[config.mk]
export PLATFORM = asap7
export DESIGN_NAME = key_debounce_multi
export DESIGN_NICKNAME = d
export VERILOG_FILES = /design/src/rtl/key_debounce_multi.sv
export SDC_FILE = /design/constraint.sdc
export NUM_CORES = 1
export LEC_CHECK = 0
export BUFFER_PORTS_ARGS = -buffer_cell BUFx2_ASAP7_75t_R
export CAP_MARGIN = 10
export CORE_MARGIN = 1
export CORE_UTILIZATION = 39
export CORNER = BC
export DETAILED_ROUTE_END_ITERATION = 8
export GPL_ROUTABILITY_DRIVEN = 0
export SLEW_MARGIN = 30
export SYNTH_ARGS = -nofsm -noshare
export SYNTH_HDL_FRONTEND = slang
export SYNTH_SLANG_ARGS = --single-unit
[constraint.sdc]
# times in ps, capacitances in fF
create_clock -name sys_clk -period 135 [get_ports sys_clk]
set_clock_uncertainty 15 [all_clocks]
set_input_delay 6.75 -clock sys_clk [delete_from_list [all_inputs] [get_ports sys_clk]]
set_output_delay 6.75 -clock sys_clk [all_outputs]
set_load 0.5 [all_outputs]
[src/rtl/key_debounce_multi.sv]
// Multi-channel active-low push-button debouncer with press/release pulses.
// Optional long-press detection is compiled in when KEY_LONG_PRESS_EN is defined.
module key_debounce_multi #(
  parameter int NUM_KEYS = 4,
  parameter int CNT_MAX  = 20,
  parameter int LONG_MAX = 50_000_000
) (
  input  logic                sys_clk,
  input  logic                sys_rst,
  input  logic [NUM_KEYS-1:0] key,
  output logic [NUM_KEYS-1:0] key_filter,
  output logic [NUM_KEYS-1:0] key_press,
  output logic [NUM_KEYS-1:0] key_release,
  output logic [NUM_KEYS-1:0] key_long
);

  localparam int CW = (CNT_MAX > 2) ? $clog2(CNT_MAX) : 1;
  localparam logic [CW-1:0] CNT_TOP  = CW'(CNT_MAX - 1);
  localparam logic [CW-1:0] CNT_ONE  = CW'(1);
  localparam logic [CW-1:0] CNT_ZERO = CW'(0);

  for (genvar i = 0; i < NUM_KEYS; i++) begin : g_ch
    logic          meta_r;
    logic          sync_r;
    logic          filter_r;
    logic          press_r;
    logic          release_r;
    logic          long_s;
    logic [CW-1:0] cnt_r;
    logic          accept_s;

    // A new level is taken on the edge where it has differed for CNT_MAX samples.
    assign accept_s = (sync_r != filter_r) && (cnt_r == CNT_TOP);

    // two-flop synchroniser for the asynchronous key pin
    always_ff @(posedge sys_clk or posedge sys_rst) begin
      if (sys_rst) begin
        meta_r <= 1'b1;
        sync_r <= 1'b1;
      end else begin
        meta_r <= key[i];
        sync_r <= meta_r;
      end
    end

    // stability counter, filtered level and edge pulses
    always_ff @(posedge sys_clk or posedge sys_rst) begin
      if (sys_rst) begin
        cnt_r     <= CNT_ZERO;
        filter_r  <= 1'b1;
        press_r   <= 1'b0;
        release_r <= 1'b0;
      end else begin
        press_r   <= 1'b0;
        release_r <= 1'b0;
        if (sync_r == filter_r) begin
          cnt_r <= CNT_ZERO;
        end else if (accept_s) begin
          cnt_r     <= CNT_ZERO;
          filter_r  <= sync_r;
          press_r   <= ~sync_r;
          release_r <= sync_r;
        end else begin
          cnt_r <= cnt_r + CNT_ONE;
        end
      end
    end

`ifdef KEY_LONG_PRESS_EN
    localparam int HW = (LONG_MAX > 1) ? $clog2(LONG_MAX + 1) : 1;
    localparam logic [HW-1:0] HOLD_TOP  = HW'(LONG_MAX);
    localparam logic [HW-1:0] HOLD_PRE  = HW'(LONG_MAX - 1);
    localparam logic [HW-1:0] HOLD_ONE  = HW'(1);
    localparam logic [HW-1:0] HOLD_ZERO = HW'(0);

    logic [HW-1:0] hcnt_r;
    logic          long_r;

    // Hold counter saturates, so one pulse per press; an accepted release
    // on the saturating edge suppresses the pulse.
    always_ff @(posedge sys_clk or posedge sys_rst) begin
      if (sys_rst) begin
        hcnt_r <= HOLD_ZERO;
        long_r <= 1'b0;
      end else if (accept_s || filter_r) begin
        hcnt_r <= HOLD_ZERO;
        long_r <= 1'b0;
      end else if (hcnt_r != HOLD_TOP) begin
        hcnt_r <= hcnt_r + HOLD_ONE;
        long_r <= (hcnt_r == HOLD_PRE);
      end else begin
        hcnt_r <= hcnt_r;
        long_r <= 1'b0;
      end
    end

    assign long_s = long_r;
`else
    assign long_s = 1'b0;
`endif

    assign key_filter[i]  = filter_r;
    assign key_press[i]   = press_r;
    assign key_release[i] = release_r;
    assign key_long[i]    = long_s;
  end

endmodule
# After elaboration in Yosys (flattened, before gate mapping)
# Cells that the tools add are included.
# totals
output_inout_bits	16
in_bits	6
regBits	40
# op_classes
n_mux	24
add_sub_neg	4
n_reduce_logical	8
bitwise_logic	8
n_eq_ne	12
# ops
cell	n
2-to-1 mux 5 bit	8
adder 5 x 1 -> 5 bit (second input constant)	4
equality test 5 bit (second input constant)	4
2-to-1 mux 1 bit	16
inverter 1 bit	8
AND reduction 2 bit	4
equality test 1 bit	4
logical AND 1 bit	4
inequality test 1 bit	4

# Depth between registers and ports, before layout
# Gate-level depths: netlist of run 1.
# depth
depth_word	4
depth_mapped	4

# Worst setup path before layout of run 1
# OpenSTA, ideal clock, no wires.
# synth_timing
path_kind	register to register
from	register g_ch[2].cnt_r[0]
to	register g_ch[2].cnt_r[3]
synth_period_minus_slack_ps	149.5
path_slack_ps	-14.5
path_stages_with_launch	4
n_path_buf	0
arrival_time_ps	119.9
setup_time_ps	14.6
path_cell_list	DFFASRHQNx1 -> OR3x1 -> XOR2x2 -> AND2x2
# synth_via
elab_chain_cells	4
word_cells_on_any_way	5
# synth_rtl
element	line	text
start: declaration	29	logic [CW-1:0] cnt_r;
start signal: assignment	64	cnt_r <= cnt_r + CNT_ONE;
branches (longest 2 deep; another with adder 5 x 1 -> 5 bit)	--	
2-to-1 mux 5 bit (*)	58	end else if (accept_s) begin
2-to-1 mux 5 bit (*)	56	if (sync_r == filter_r) begin
# Mark *: on every way between the ends.
# A chain may end at the register's enable or synchronous reset.

# Final worst setup path of run 1
# layout_timing
from	register g_ch[2].cnt_r[0]
to	register g_ch[2].cnt_r[2]
# The elaborated chain is that of the path after synthesis.

==> results of run 1 <==
[kinds of logic (layout without fill, tap and decap cells)]
family                 Yosys count  after routing  share of synthesized area
other                            2             44                    0.00328
AND/OR/NAND/NOR                 51             51                      0.180
XOR/XNOR                        12             12                     0.0721
flip-flops                      40             40                      0.568
buffers and inverters           50            133                      0.100
AO/OA/AOI/OAI                   19             19                     0.0765
[registers in the layout, summed over array words and instances (netlist names)]
signal / cells
g_ch.press_r: 4
g_ch.filter_r: 4
g_ch.release_r: 4
g_ch.cnt_r: 20
g_ch.meta_r: 4
g_ch.sync_r: 4
[final timing paths]
| check | from | to | slack [ps] | cells past startpoint |
|---|---|---|---|---|
| setup / recovery | g_ch[2].cnt_r[0] | g_ch[2].cnt_r[2] | -20 | 4 |
| hold / removal | key[3] | g_ch[3].meta_r | 7 | 6 |
| setup reg to reg | g_ch[2].cnt_r[0] | g_ch[2].cnt_r[2] | -20 | 4 |
| hold reg to reg | g_ch[2].meta_r | g_ch[2].sync_r | 17 | 1 |
| max in group asynchronous | sys_rst | g_ch[3].filter_r | 53 | 7 |
| min in group asynchronous | sys_rst | g_ch[1].release_r | 10 | 7 |
[critical path, cell delays in order (launching register included)]
cell and delay, ps:
DFFASRHQNx1_ASAP7_75t_R 59, NOR2x2_ASAP7_75t_R 11, AND4x2_ASAP7_75t_R 34, INVx2_ASAP7_75t_R 5, OA211x2_ASAP7_75t_R 24
[final cells by class]
| type | instances | share of cell area |
|---|---|---|
| Clock buffer | 6 | 0.0158 |
| Clock inverter | 2 | 0.00423 |
| Timing Repair Buffer | 91 | 0.203 |
| Inverter | 34 | 0.0431 |
| Tie cell | 44 | 0.0508 |
| Tap cell | 60 | 0.0462 |
| Sequential cell | 40 | 0.400 |
| Multi-Input combinational cell | 82 | 0.236 |
[through the flow]
step / hold WS (ps) / TNS (ps) / utilization / power, W
6_report: 6.52 / -428 / 0.570 / 0.000712
3_3_place_gp: -7.17 / -205 / 0.510 / 0.000430
3_5_place_dp: -7.15 / -236 / 0.510 / 0.000431
5_1_grt: 4.24 / -560 / 0.570 / 0.000738
2_1_floorplan: -18.2 / -251 / - / 0.000393
4_1_cts: 5.01 / -432 / 0.565 / 0.000715
[repair_timing]
action                     CTS  global route
setup buffers                8             4
gates cloned                 0             0
gates resized for setup     13             4
pin swaps                   13            11
hold buffers                25             0
hold endpoints to repair    44             0
setup endpoints to repair   33            36
[cells in the final DEF (no fill, tap or decap), drive strengths merged, types with 3 or more instances in the layout]
cell type,Yosys,layout
BUF,16,97
OR3,4,4
TIEHI,1,40
TIELO,1,4
AND4,6,6
NOR2,7,7
OA21,8,8
INV,34,36
NAND2,6,6
AND2,16,16
DFFASRHQN,40,40
OAI21,3,3
XOR2,10,10
AND3,9,9
[where the power goes]
group	total (W)	internal [W]	switching, W
clock network	0.000266	0.000110	0.000156
logic	0.000132	0.0000772	0.0000545
registers	0.000315	0.000298	0.0000166
total	0.000712	0.000485	0.000227
[layer usage]
metal,routed length [microns],share of wire
M7,0,0
M6,0,0
M5,12,0.029
M4,24,0.058
M3,210,0.50
M2,167,0.40
==> impl.org, run 1 <==
** Outcome
- The flow ran to the end, but the final reports show violations.
- Violated checks :: setup timing

** Logic synthesis
- After synthesis, the mean cell area works out to 0.153 sq um.
- By area the synthesized netlist is led by DFFASRHQNx1_ASAP7_75t_R, XOR2x2_ASAP7_75t_R, AND2x2_ASAP7_75t_R.
- The mapped netlist covers 26.7 sq um.
- In the synthesized netlist the dominant register cell turns out to be DFFASRHQNx1_ASAP7_75t_R.
- By count the netlist is led by DFFASRHQNx1_ASAP7_75t_R, INVx1_ASAP7_75t_R, AND2x2_ASAP7_75t_R, BUFx2_ASAP7_75t_R, XOR2x2_ASAP7_75t_R.
- Post-synth top area cell :: DFFASRHQNx1_ASAP7_75t_R
- The most common cell in the synthesized netlist is DFFASRHQNx1_ASAP7_75t_R.
- The synthesized design contains 40 register bits.
- For this run, the register share of the synthesized area comes to 0.568.
- Post-Synthesis Cells :: 174
- The netlist uses 24 different library cells.
- Synthesis warning total :: 1
- Synth top area share :: 0.568
- Of all flip-flops after synthesis, the portion carrying an async set or reset was 1.00.

** STA
- Setup violations remaining at the end of the flow were counted as 36.
- Final Hold Viols :: 0
- At the pin with the least slew margin, the transition time is 42.0 ps.
- Setup repair after global routing missed its margin :: yes
- In the finished design, the share of the clock period the worst path needs comes to 1.15.
- Counting I/O delays and the setup requirement, the final critical path takes 155 ps.
- After layout, the worst setup slack is -19.7 ps.
- The number of max-slew violations in the final report came to 0.
- Headroom to the max-slew limit came out at 0.869.
- Timing-limited maximum frequency :: 6470 MHz

** Final layout
- Summing all flip-flop and latch instances after layout gives 15.2 sq um.
- Of the cells placed in the final design, the portion with a size suffix greater than 1 is 0.512.
- Antenna diode count :: 0
- Fill cells :: 349
- Count of placed standard cells in the final layout, fillers left out :: 359
- Synthesis-to-layout area growth :: 41.9%
- Area taken by multi-input logic gates :: 8.95 sq um
- After routing the design area is 37.9 sq um.
- In the final design database the tool counted 304 nets.

** Hold path
- Type of the worst min-delay path :: in -> reg

** Critical path
- Required arrival time at the worst endpoint :: 156 ps
- In this run the worst path has a maximum fanout of 5.
- The worst setup path is launched from a flip-flop.
- Data arrival time at the worst-slack endpoint :: 176 ps
- Critical Path End Type :: flip-flop
- Setup CP Type :: reg -> reg

** Route
- Detailed Route Iter0 Violations :: 15
- Per-cell routed wire length :: 1.16 microns
- Number of iterations in the first detailed-routing pass :: 2
- The routed design has 416 microns of wire.
- Via count of the routed design :: 1821
- In the routed design, unresolved DRC markers number 0.
- Avg Vias per Cell :: 5.07
- Number of antenna-violating nets in the routed design :: 0

** Placement
- Worst setup timing slack at the placement stage :: -13.8 ps
- Number of port buffers :: 17
- Instance area at placement :: 33.9 sq um
- Placed Cells :: 316
- DP Wirelength :: 300 microns

** Global routing
- Global-route layer with the greatest usage :: M3
- The number of global-route vias before repair was 1711.
- Maximum number of pins on one net before global-route repair :: 17
- In the global route stage, M2 resource usage came out at 0.105.
- Routing usage on M4 :: 0.0195
- For this run, global-route usage on M3 was measured as 0.110.
- Global-route wire length before repair :: 726 microns
- Total congestion overflow after global routing :: 0
- Global routing usage summed across all routing layers :: 0.0519

** Pwr
- The worst-case IR drop observed on VDD is 4550 uV.
- For this design the ratio of total power to cell area is 18800 nW/um^2.
- Static leakage :: 21.4 nW

** Die
- Die extent in y :: 10.3 microns
- The initialized floorplan defines 30 standard-cell rows.
- The floorplan step defined a die boundary enclosing 106 sq um.
- In this run the count of I/O pins placed on the die edge is 22.
- Starting Density :: 0.402
- The die is 10.3 microns wide.
- Placeable core region :: 66.5 sq um

** Clocking
- The longest clock path from root to sink contains 2 buffers.
- Number of buffers created by CTS :: 5
- H-Tree Level Count :: 2
- Clock tree synthesis found a total of 40 sinks.
- At the later pin of the worst-skew pair, clock insertion delay measures 41 ps.
- TritonCTS built the clock tree.
- After clock tree synthesis, the clock-pin slew on the worst setup and hold paths is 31 ps.
- The tree is rooted in a BUFx2_ASAP7_75t_R.

** Job
- Max-cap violations in this run came to 0.
No activity file was read; power rests on OpenSTA's default activity.
==> inputs of run 2 (changes only) <==
--- a/config.mk
+++ b/config.mk
@@ -5,12 +5,13 @@
 export SDC_FILE = /design/constraint.sdc
 export NUM_CORES = 1
 export LEC_CHECK = 0
-export BUFFER_PORTS_ARGS = -buffer_cell BUFx2_ASAP7_75t_R
 export CAP_MARGIN = 10
 export CORE_MARGIN = 1
 export CORE_UTILIZATION = 39
 export CORNER = BC
+export CTS_CLUSTER_DIAMETER = 5
 export DETAILED_ROUTE_END_ITERATION = 8
+export DONT_BUFFER_PORTS = 1
 export GPL_ROUTABILITY_DRIVEN = 0
 export SLEW_MARGIN = 30
 export SYNTH_ARGS = -nofsm -noshare
==> constraint.sdc (replaced) <==
# times in ps, capacitances in fF
create_clock -name sys_clk -period 135 [get_ports sys_clk]
set_clock_uncertainty 15 [all_clocks]
set_input_delay 27 -clock sys_clk [delete_from_list [all_inputs] [get_ports sys_clk]]
set_output_delay 27 -clock sys_clk [all_outputs]
set_load 0.5 [all_outputs]
==> run 2 against run 1 <==
The flow still finishes with violations (setup timing); cell area decreased by 5.9%; critical path depth decreased by 2; count of clock-buffer cells in the layout increased by 1; sequential share of layout area increased by 2.5 points; total power increased by 5.6%; combinational power decreased by 6%; worst hold slack got worse by 2.8 ps; clock power increased by 18%; non-clock buffer count decreased by 31; sequential power about the same; via count decreased by 9.5%; maximum frequency about the same; critical endpoint is now key_filter[2]; highest routed layer unchanged.
==> impl.org, run 2 (synthesized netlist as in run 1, its figures left out) <==
** Outcome
- The run finished, with violations left.
- Violated checks :: setup timing

** Die
- Placeable core region :: 66.5 sq um (unchanged)
- The total number of placement rows was 30 (unchanged).
- The die width is 10.3 microns (unchanged).
- The initial cell density of the core was 0.402 (unchanged).
- The height of the die is 10.3 microns (unchanged).
- The area of the die was 106 sq um (unchanged).
- I/O pin count :: 22 (unchanged)

** Clocking
- Clock buffer depth :: 2 (unchanged)
- TritonCTS built the clock tree.
- The level count of the clock H-tree came to 2 (unchanged).
- The number of buffers created by CTS came to 5 (unchanged).
- The number of clock sinks came to 40 (unchanged).
- The clock latency on the worst-skew pair came to 41 ps (about the same).
- Clock tree root driver cell :: BUFx2_ASAP7_75t_R
- Clk pin slew, worst setup/hold paths :: 28 ps (-3 ps)

** Route
- The total wirelength of the detailed-routed design came to 392 microns (-5.8%).
- DRC violation count after routing :: 0 (unchanged)
- The average routed wire per standard cell was 1.20 microns (+3.1%).
- Number of antenna-violating nets in the routed design :: 0 (unchanged)
- The ratio of routed vias to standard cells was 5.02 (-0.95%).
- The number of vias in the routed layout is 1648 (-9.5%).
- Detailed Route Iter0 Violations :: 6 (-9)
- The number of detailed-route iterations in the first pass was 6 (+4).

** Pwr
- The clock network fraction of design power came to 0.417 (+0.043).
- The switching portion of total power was 0.301 (-0.0182).
- The sum of internal, switching and leakage power came to 0.000752 W (+5.6%).
- Power density of the placed cells :: 21100 nW/um^2 (+12%)
- Worst voltage drop across the vdd grid :: 4580 uV (+0.64%)
- The power spent charging and discharging nets came to 0.000227 W (-0.39%).
- Sequential cell fraction of total power :: 0.418 (-0.024)
- Combinational share of power :: 0.165 (-0.020)
- The internal power component came to 0.000526 W (+8.5%).
- Static leakage :: 19.3 nW (-9.8%)

** STA
- Slew at the pin closest to its max-slew limit :: 43.0 ps (+1.07 ps)
- The setup slack after layout was -19.7 ps (+0.00870 ps).
- The clock period minus worst slack came to 155 ps (-0.00870 ps).
- Setup Viol. Count Final :: 36 (unchanged)
- Setup repair after global routing missed its margin :: yes
- Final Max Slew Viols :: 0 (unchanged)
- Rel. slew slack :: 0.866 (-0.00335)
- Final clock period utilization by the worst path :: 1.15 (about the same)
- Timing-limited maximum frequency :: 6470 MHz (about the same)
- Final Hold Viols :: 0 (unchanged)
- Setup_tns :: -418 ps (+10.9 ps)

** Final layout
- The final design utilization was 0.536 (-0.0333).
- Share of final-layout standard cells stronger than drive strength 1 :: 0.451 (-0.0602)
- The area growth from synthesis to layout is 33.6%.
- More flip-flops sit in one register than any other, and that register is g_ch.cnt_r.
- Net count, final :: 273 (-10%)
- The final antenna diode count is 0 (unchanged).
- Flip-flop count of the largest register, all copies and words added :: 20 (unchanged)
- Commonest cells after routing, fill and taps aside :: DFFASRHQNx1_ASAP7_75t_R, TIEHIx1_ASAP7_75t_R, BUFx3_ASAP7_75t_R

** Placement
- The placed wire-length estimate after detailed placement is 287 microns (-4.5%).
- The count of input and output buffers was 0 (-17).
- The post-placement worst setup slack came to -13.5 ps (+0.234 ps).

** Critical path
- Slowest Stage Delay on Critical Path :: 48 ps (-11 ps)
- In this run the critical register-to-register path is captured at g_ch[2].press_r.
- In this run the critical register-to-register path is launched from g_ch[2].cnt_r[0].
- Critical Path End Type :: primary output
- FF-to-FF path depth :: 3 (-1)
- Cell-by-cell listing of the critical path :: BUFx3 -> INVx3
- The worst setup path is launched from a flip-flop.
- Register-to-Register Setup Slack :: -18 ps (+2 ps)
- The worst-path maximum fanout is 3 (-2).
- The critical path in this run is classified as reg -> out.
- The required time of the worst setup path was 93 ps (-63 ps).
- The slowest stage of the critical path belongs to the cell DFFASRHQNx1_ASAP7_75t_R.
- Data arrival time at the worst-slack endpoint :: 113 ps (-63 ps)

** Job
- The reported max-cap violation count came to 0 (unchanged).

** Hold path
- Worst min-delay path endpoint :: g_ch[3].meta_r
- The min-delay analysis places its worst path in the category in -> reg.
- Worst min-delay path startpoint :: key[3]
- Cell depth of the worst hold path :: 4 (-2)

** Global routing
- The pin count of the biggest net entering global routing is 16 (-1).
- The leftover overflow at the end of global routing came to 0 (unchanged).
- The wire length of the first global-routing pass came to 693 microns (-4.5%).
- Global routing usage summed across all routing layers :: 0.0500 (-0.00191)
- Via count of the first global-routing pass :: 1667 (-2.6%)
==> run 2: worst max-delay path, delay by kind of cell (launching register included) <==
kind,cells,cell delay (ps)
buffers and inverters,2,25
DFF,1,48
==> run 2: worst max path at each step <==
stage	start	to	slack, ps	cells past startpoint
4_1_cts	g_ch[2].filter_r	key_filter[2]	-21	2
3_3_place_gp	g_ch[2].cnt_r[1]	g_ch[2].cnt_r[2]	-12	4
3_5_place_dp	g_ch[3].cnt_r[1]	g_ch[3].cnt_r[2]	-14	4
6_report	g_ch[2].filter_r	key_filter[2]	-20	2
5_1_grt	g_ch[2].filter_r	key_filter[2]	-25	2
2_1_floorplan	g_ch[0].cnt_r[0]	g_ch[0].cnt_r[4]	-13	4
==> run 2: cell type report <==
class / count / area, sq um
well taps: 60 / 1.75
repair buffers: 60 / 5.19
fillers: 354 / 30.8
multi-input cells: 82 / 9.07
inverters: 34 / 1.63
clock inverters: 1 / 0.102
clock buffers: 7 / 0.831
flip-flops and latches: 40 / 15.2
tie cells: 44 / 1.92
==> run 2: metrics by stage <==
step | instances | hold WS, ps | instance area [sq um]
global route | 328 | 1.27 | 35.7
CTS | 328 | 2.30 | 35.4
detailed placement | 295 | 2.07 | 32.3
floorplan | 216 | 2.03 | 28.6
finish | 328 | 3.73 | 35.7
global placement | 295 | 2.07 | 32.3
==> run 2: repair_timing <==
item                                    CTS  global route
endpoints found under the setup margin   35            43
gates resized for setup                   9             5
pin swaps                                12             9
hold buffers                             20             0
endpoints found under the hold margin    44             0
setup buffers                             5             0
==> run 2: metal layers <==
metal  vias to the layer above  wire length, microns  track usage
M1                         665                     -            -
M2                         912                   146       0.0984
M3                          53                   205        0.104
M4                          18                    24       0.0176
M5                           0                    16       0.0241
M6                           0                     0            0
M7                           -                     0            0
==> run 2: power groups by stage <==
stage | combinational [W] | clock, W | sequential, W
3_3_place_gp | 0.000102 | 0 | 0.000323
5_1_grt | 0.000130 | 0.000329 | 0.000316
4_1_cts | 0.000119 | 0.000319 | 0.000315
2_1_floorplan | 0.0000656 | 0 | 0.000328
3_5_place_dp | 0.000102 | 0 | 0.000324
6_report | 0.000124 | 0.000314 | 0.000315
==> inputs of run 3 (changes only) <==
--- a/config.mk
+++ b/config.mk
@@ -10,10 +10,13 @@
 export CORE_UTILIZATION = 39
 export CORNER = BC
 export CTS_CLUSTER_DIAMETER = 5
+export CTS_CLUSTER_SIZE = 8
 export DETAILED_ROUTE_END_ITERATION = 8
 export DONT_BUFFER_PORTS = 1
 export GPL_ROUTABILITY_DRIVEN = 0
+export REMOVE_ABC_BUFFERS = 1
 export SLEW_MARGIN = 30
 export SYNTH_ARGS = -nofsm -noshare
 export SYNTH_HDL_FRONTEND = slang
 export SYNTH_SLANG_ARGS = --single-unit
+export TNS_END_PERCENT = 10
==> run 3 against run 2 <==
The run still ends with setup timing unresolved; utilization fell by 2.8 points; flip-flop and latch count did not move; final cell count fell by 3.7%; wire length fell by 2.0%; via count fell by 1.4%; global-route usage fell by 0.27 points; sequential share of layout area rose by 2.3 points; die area did not move; critical path type is now reg -> reg.
==> impl.org, run 3 (synthesized netlist as in run 1, its figures left out) <==
** Outcome
- Status :: complete, but fails checks
- The checks that failed: setup timing.

** Clocking
- Clock buffer depth :: 2 (unchanged)
- Clk pin slew, worst setup/hold paths :: 24 ps (-4 ps)
- Latest clock arrival within the worst-skew pair :: 38 ps (-3 ps)
- CTS placed an instance of BUFx2_ASAP7_75t_R at the clock tree root.
- The number of buffers created by CTS is 5 (unchanged).
- The level count of the clock H-tree was 2 (unchanged).
- The number of clock sinks is 40 (unchanged).
- TritonCTS built the clock tree.

** Route
- The total wirelength of the detailed-routed design was 384 microns (-2.0%).
- Avg Vias per Cell :: 5.14 (+2.3%)
- Detailed Route Iter0 Violations :: 17 (+11)
- The number of detailed-route iterations in the first pass came to 2 (-4).
- The number of routed nets with antenna violations came to 0 (unchanged).
- The total DRC errors in the routed layout was 0 (unchanged).
- Via count of the routed design :: 1625 (-1.4%)
- The wire length on M2 is 155 microns (+6.2%).
- M3 wire length :: 189 microns (-7.8%)
- The average routed wire per standard cell was 1.22 microns (+1.7%).
- M4 wirelength from detailed routing :: 31 microns (+29%)

** Final layout
- Storage element area :: 15.2 sq um (unchanged)
- The final antenna diode count came to 0 (unchanged).
- Area taken by multi-input logic gates :: 8.78 sq um (-3.2%)
- The net total in the final layout was 264 (-3.3%).
- Largest Register :: g_ch.cnt_r
- The final design instance area without fill came to 33.8 sq um (-5.2%).
- Synthesis-to-layout area growth :: 26.6%
- The ratio of cells with drive above 1 in the final layout was 0.414 (-0.0374).
- The fill cell instance count of the final layout is 334 (-5.6%).
- The number of flip-flops in the largest register is 20 (unchanged).
- The count of placed standard cells in the final layout, fillers left out came to 316 (-3.7%).
- Commonest cells after routing, fill and taps aside :: DFFASRHQNx1_ASAP7_75t_R, TIEHIx1_ASAP7_75t_R, BUFx3_ASAP7_75t_R

** Die
- Horizontal die dimension :: 10.3 microns (unchanged)
- The core area is 66.5 sq um (unchanged).
- Starting Density :: 0.402 (unchanged)
- I/O pin count :: 22 (unchanged)
- The height of the die came to 10.3 microns (unchanged).
- Core Rows :: 30 (unchanged)
- Die ar. :: 106 sq um (unchanged)

** Placement
- The area of placed instances came to 32.0 sq um (-1.1%).
- DP Wirelength :: 268 microns (-6.5%)
- Number of port buffers :: 0 (unchanged)
- The post-placement worst setup slack is -14.1 ps (-0.534 ps).
- Placed Cells :: 292 (-1.0%)

** Global routing
- Global-route wire length before repair :: 651 microns (-6.1%)
- The all-layer global routing usage was 0.0473 (-0.00272).
- The leftover overflow at the end of global routing was 0 (unchanged).
- The number of global-route vias before repair was 1531 (-8.2%).
- Maximum number of pins on one net before global-route repair :: 41 (+25)

** Pwr
- The leakage power summed over all cells came to 16.8 nW (-12%).
- The total power divided by cell area came to 18000 nW/um^2 (-15%).
- The sum of internal, switching and leakage power came to 0.000609 W (-19%).
- The peak supply drop is 4570 uV (-0.17%).

** STA
- Time the final worst path needs with I/O delays and setup :: 153 ps (-1.70 ps)
- Setup slack after layout :: -18.0 ps (+1.70 ps)
- The final count of hold timing violations came to 0 (unchanged).
- The worst hold slack came to 1.12 ps (-2.61 ps).
- Rel. slew slack :: 0.810 (-0.0558)
- Setup repair after global routing could not meet its margin everywhere.
- The total setup violations reported at the end of the flow was 34 (-5.6%).
- The portion of the clock cycle consumed by the worst path in the final layout came to 1.13 (-0.0126).
- Slew at the pin closest to its max-slew limit :: 60.9 ps (+17.8 ps)
- The maximum clock rate is 6540 MHz (+1.1%).
- The number of max-slew violations in the final report came to 0 (unchanged).

** Critical path
- The worst setup path is launched from a flip-flop.
- STA classifies the critical path endpoint as a flip-flop.
- Required arrival time at the worst endpoint :: 144 ps (+51 ps)
- Register-to-Register Setup Slack :: -18 ps (about the same)
- The slowest stage of the critical path is the DFFASRHQNx1_ASAP7_75t_R cell.
- Cell-by-cell listing of the critical path :: NOR2x2 -> AND4x2 -> AND3x1
- Setup CP Type :: reg -> reg
- The worst-path maximum fanout was 5 (+2).
- The longest individual stage delay on the worst path is 57 ps (+9 ps).
- The arrival time at the worst endpoint is 162 ps (+50 ps).

** Hold path
- Type of the worst min-delay path :: in -> async

** Job
- Max_cap viols :: 0 (unchanged)
[run 3: cell count changes in the layout (fill, tap and decap cells not counted), sizes merged]
cell	delta
BUF	-11
INV	-1
[run 3: cell type report]
class | instances | area share
clock buffer | 5 | 0.0108
tie | 44 | 0.0569
inverter | 34 | 0.0462
sequential | 40 | 0.449
multi-input combinational | 82 | 0.260
timing repair buffer | 51 | 0.126
tap | 60 | 0.0518
[run 3: timing repair]
item,4_1_cts,5_1_grt
setup buffers,1,0
hold buffers,18,0
gates resized for setup,4,0
pin swaps,9,1
setup endpoints to repair,34,37
endpoints found under the hold margin,44,0
gates cloned,0,0
[run 3: final timing paths]
| check | from | end | cells past startpoint |
|---|---|---|---|
| setup / recovery | g_ch[3].cnt_r[0] | g_ch[3].press_r | 3 |
| hold / removal | sys_rst | g_ch[2].press_r | 4 |
| setup reg to reg | g_ch[3].cnt_r[0] | g_ch[3].press_r | 3 |
| hold reg to reg | g_ch[2].meta_r | g_ch[2].sync_r | 1 |
| max in group asynchronous | sys_rst | g_ch[1].sync_r | 4 |
| min in group sys_clk | key[3] | g_ch[3].meta_r | 4 |
[run 3: where the power goes]
| part | switching [W] | internal, W |
|---|---|---|
| Combinational | 0.0000494 | 0.0000637 |
| Clock | 0.000131 | 0.0000506 |
| Sequential | 0.0000169 | 0.000298 |
| Total | 0.000197 | 0.000412 |
[run 3: stage by stage]
stage | setup TNS (ps) | util
final | -385 | 0.508
after global routing | -487 | 0.508
after CTS | -380 | 0.508
after detailed placement | -253 | 0.481
after global placement | -230 | 0.481
after floorplan | -592 | -
[run 3: worst max-delay path, delay by kind of cell, from the launching register on]
kind | cells | cell delay [ps]
simple gates | 3 | 67
flops | 1 | 57
[run 3: routing by layer]
layer  GRT usage  share of wire  vias to the layer above
M7             0              0                        -
M6             0              0                        0
M5        0.0148          0.021                        0
M4        0.0228          0.081                       13
M3        0.0946           0.49                       70
M2        0.0995           0.40                      898
M1             -              -                      644
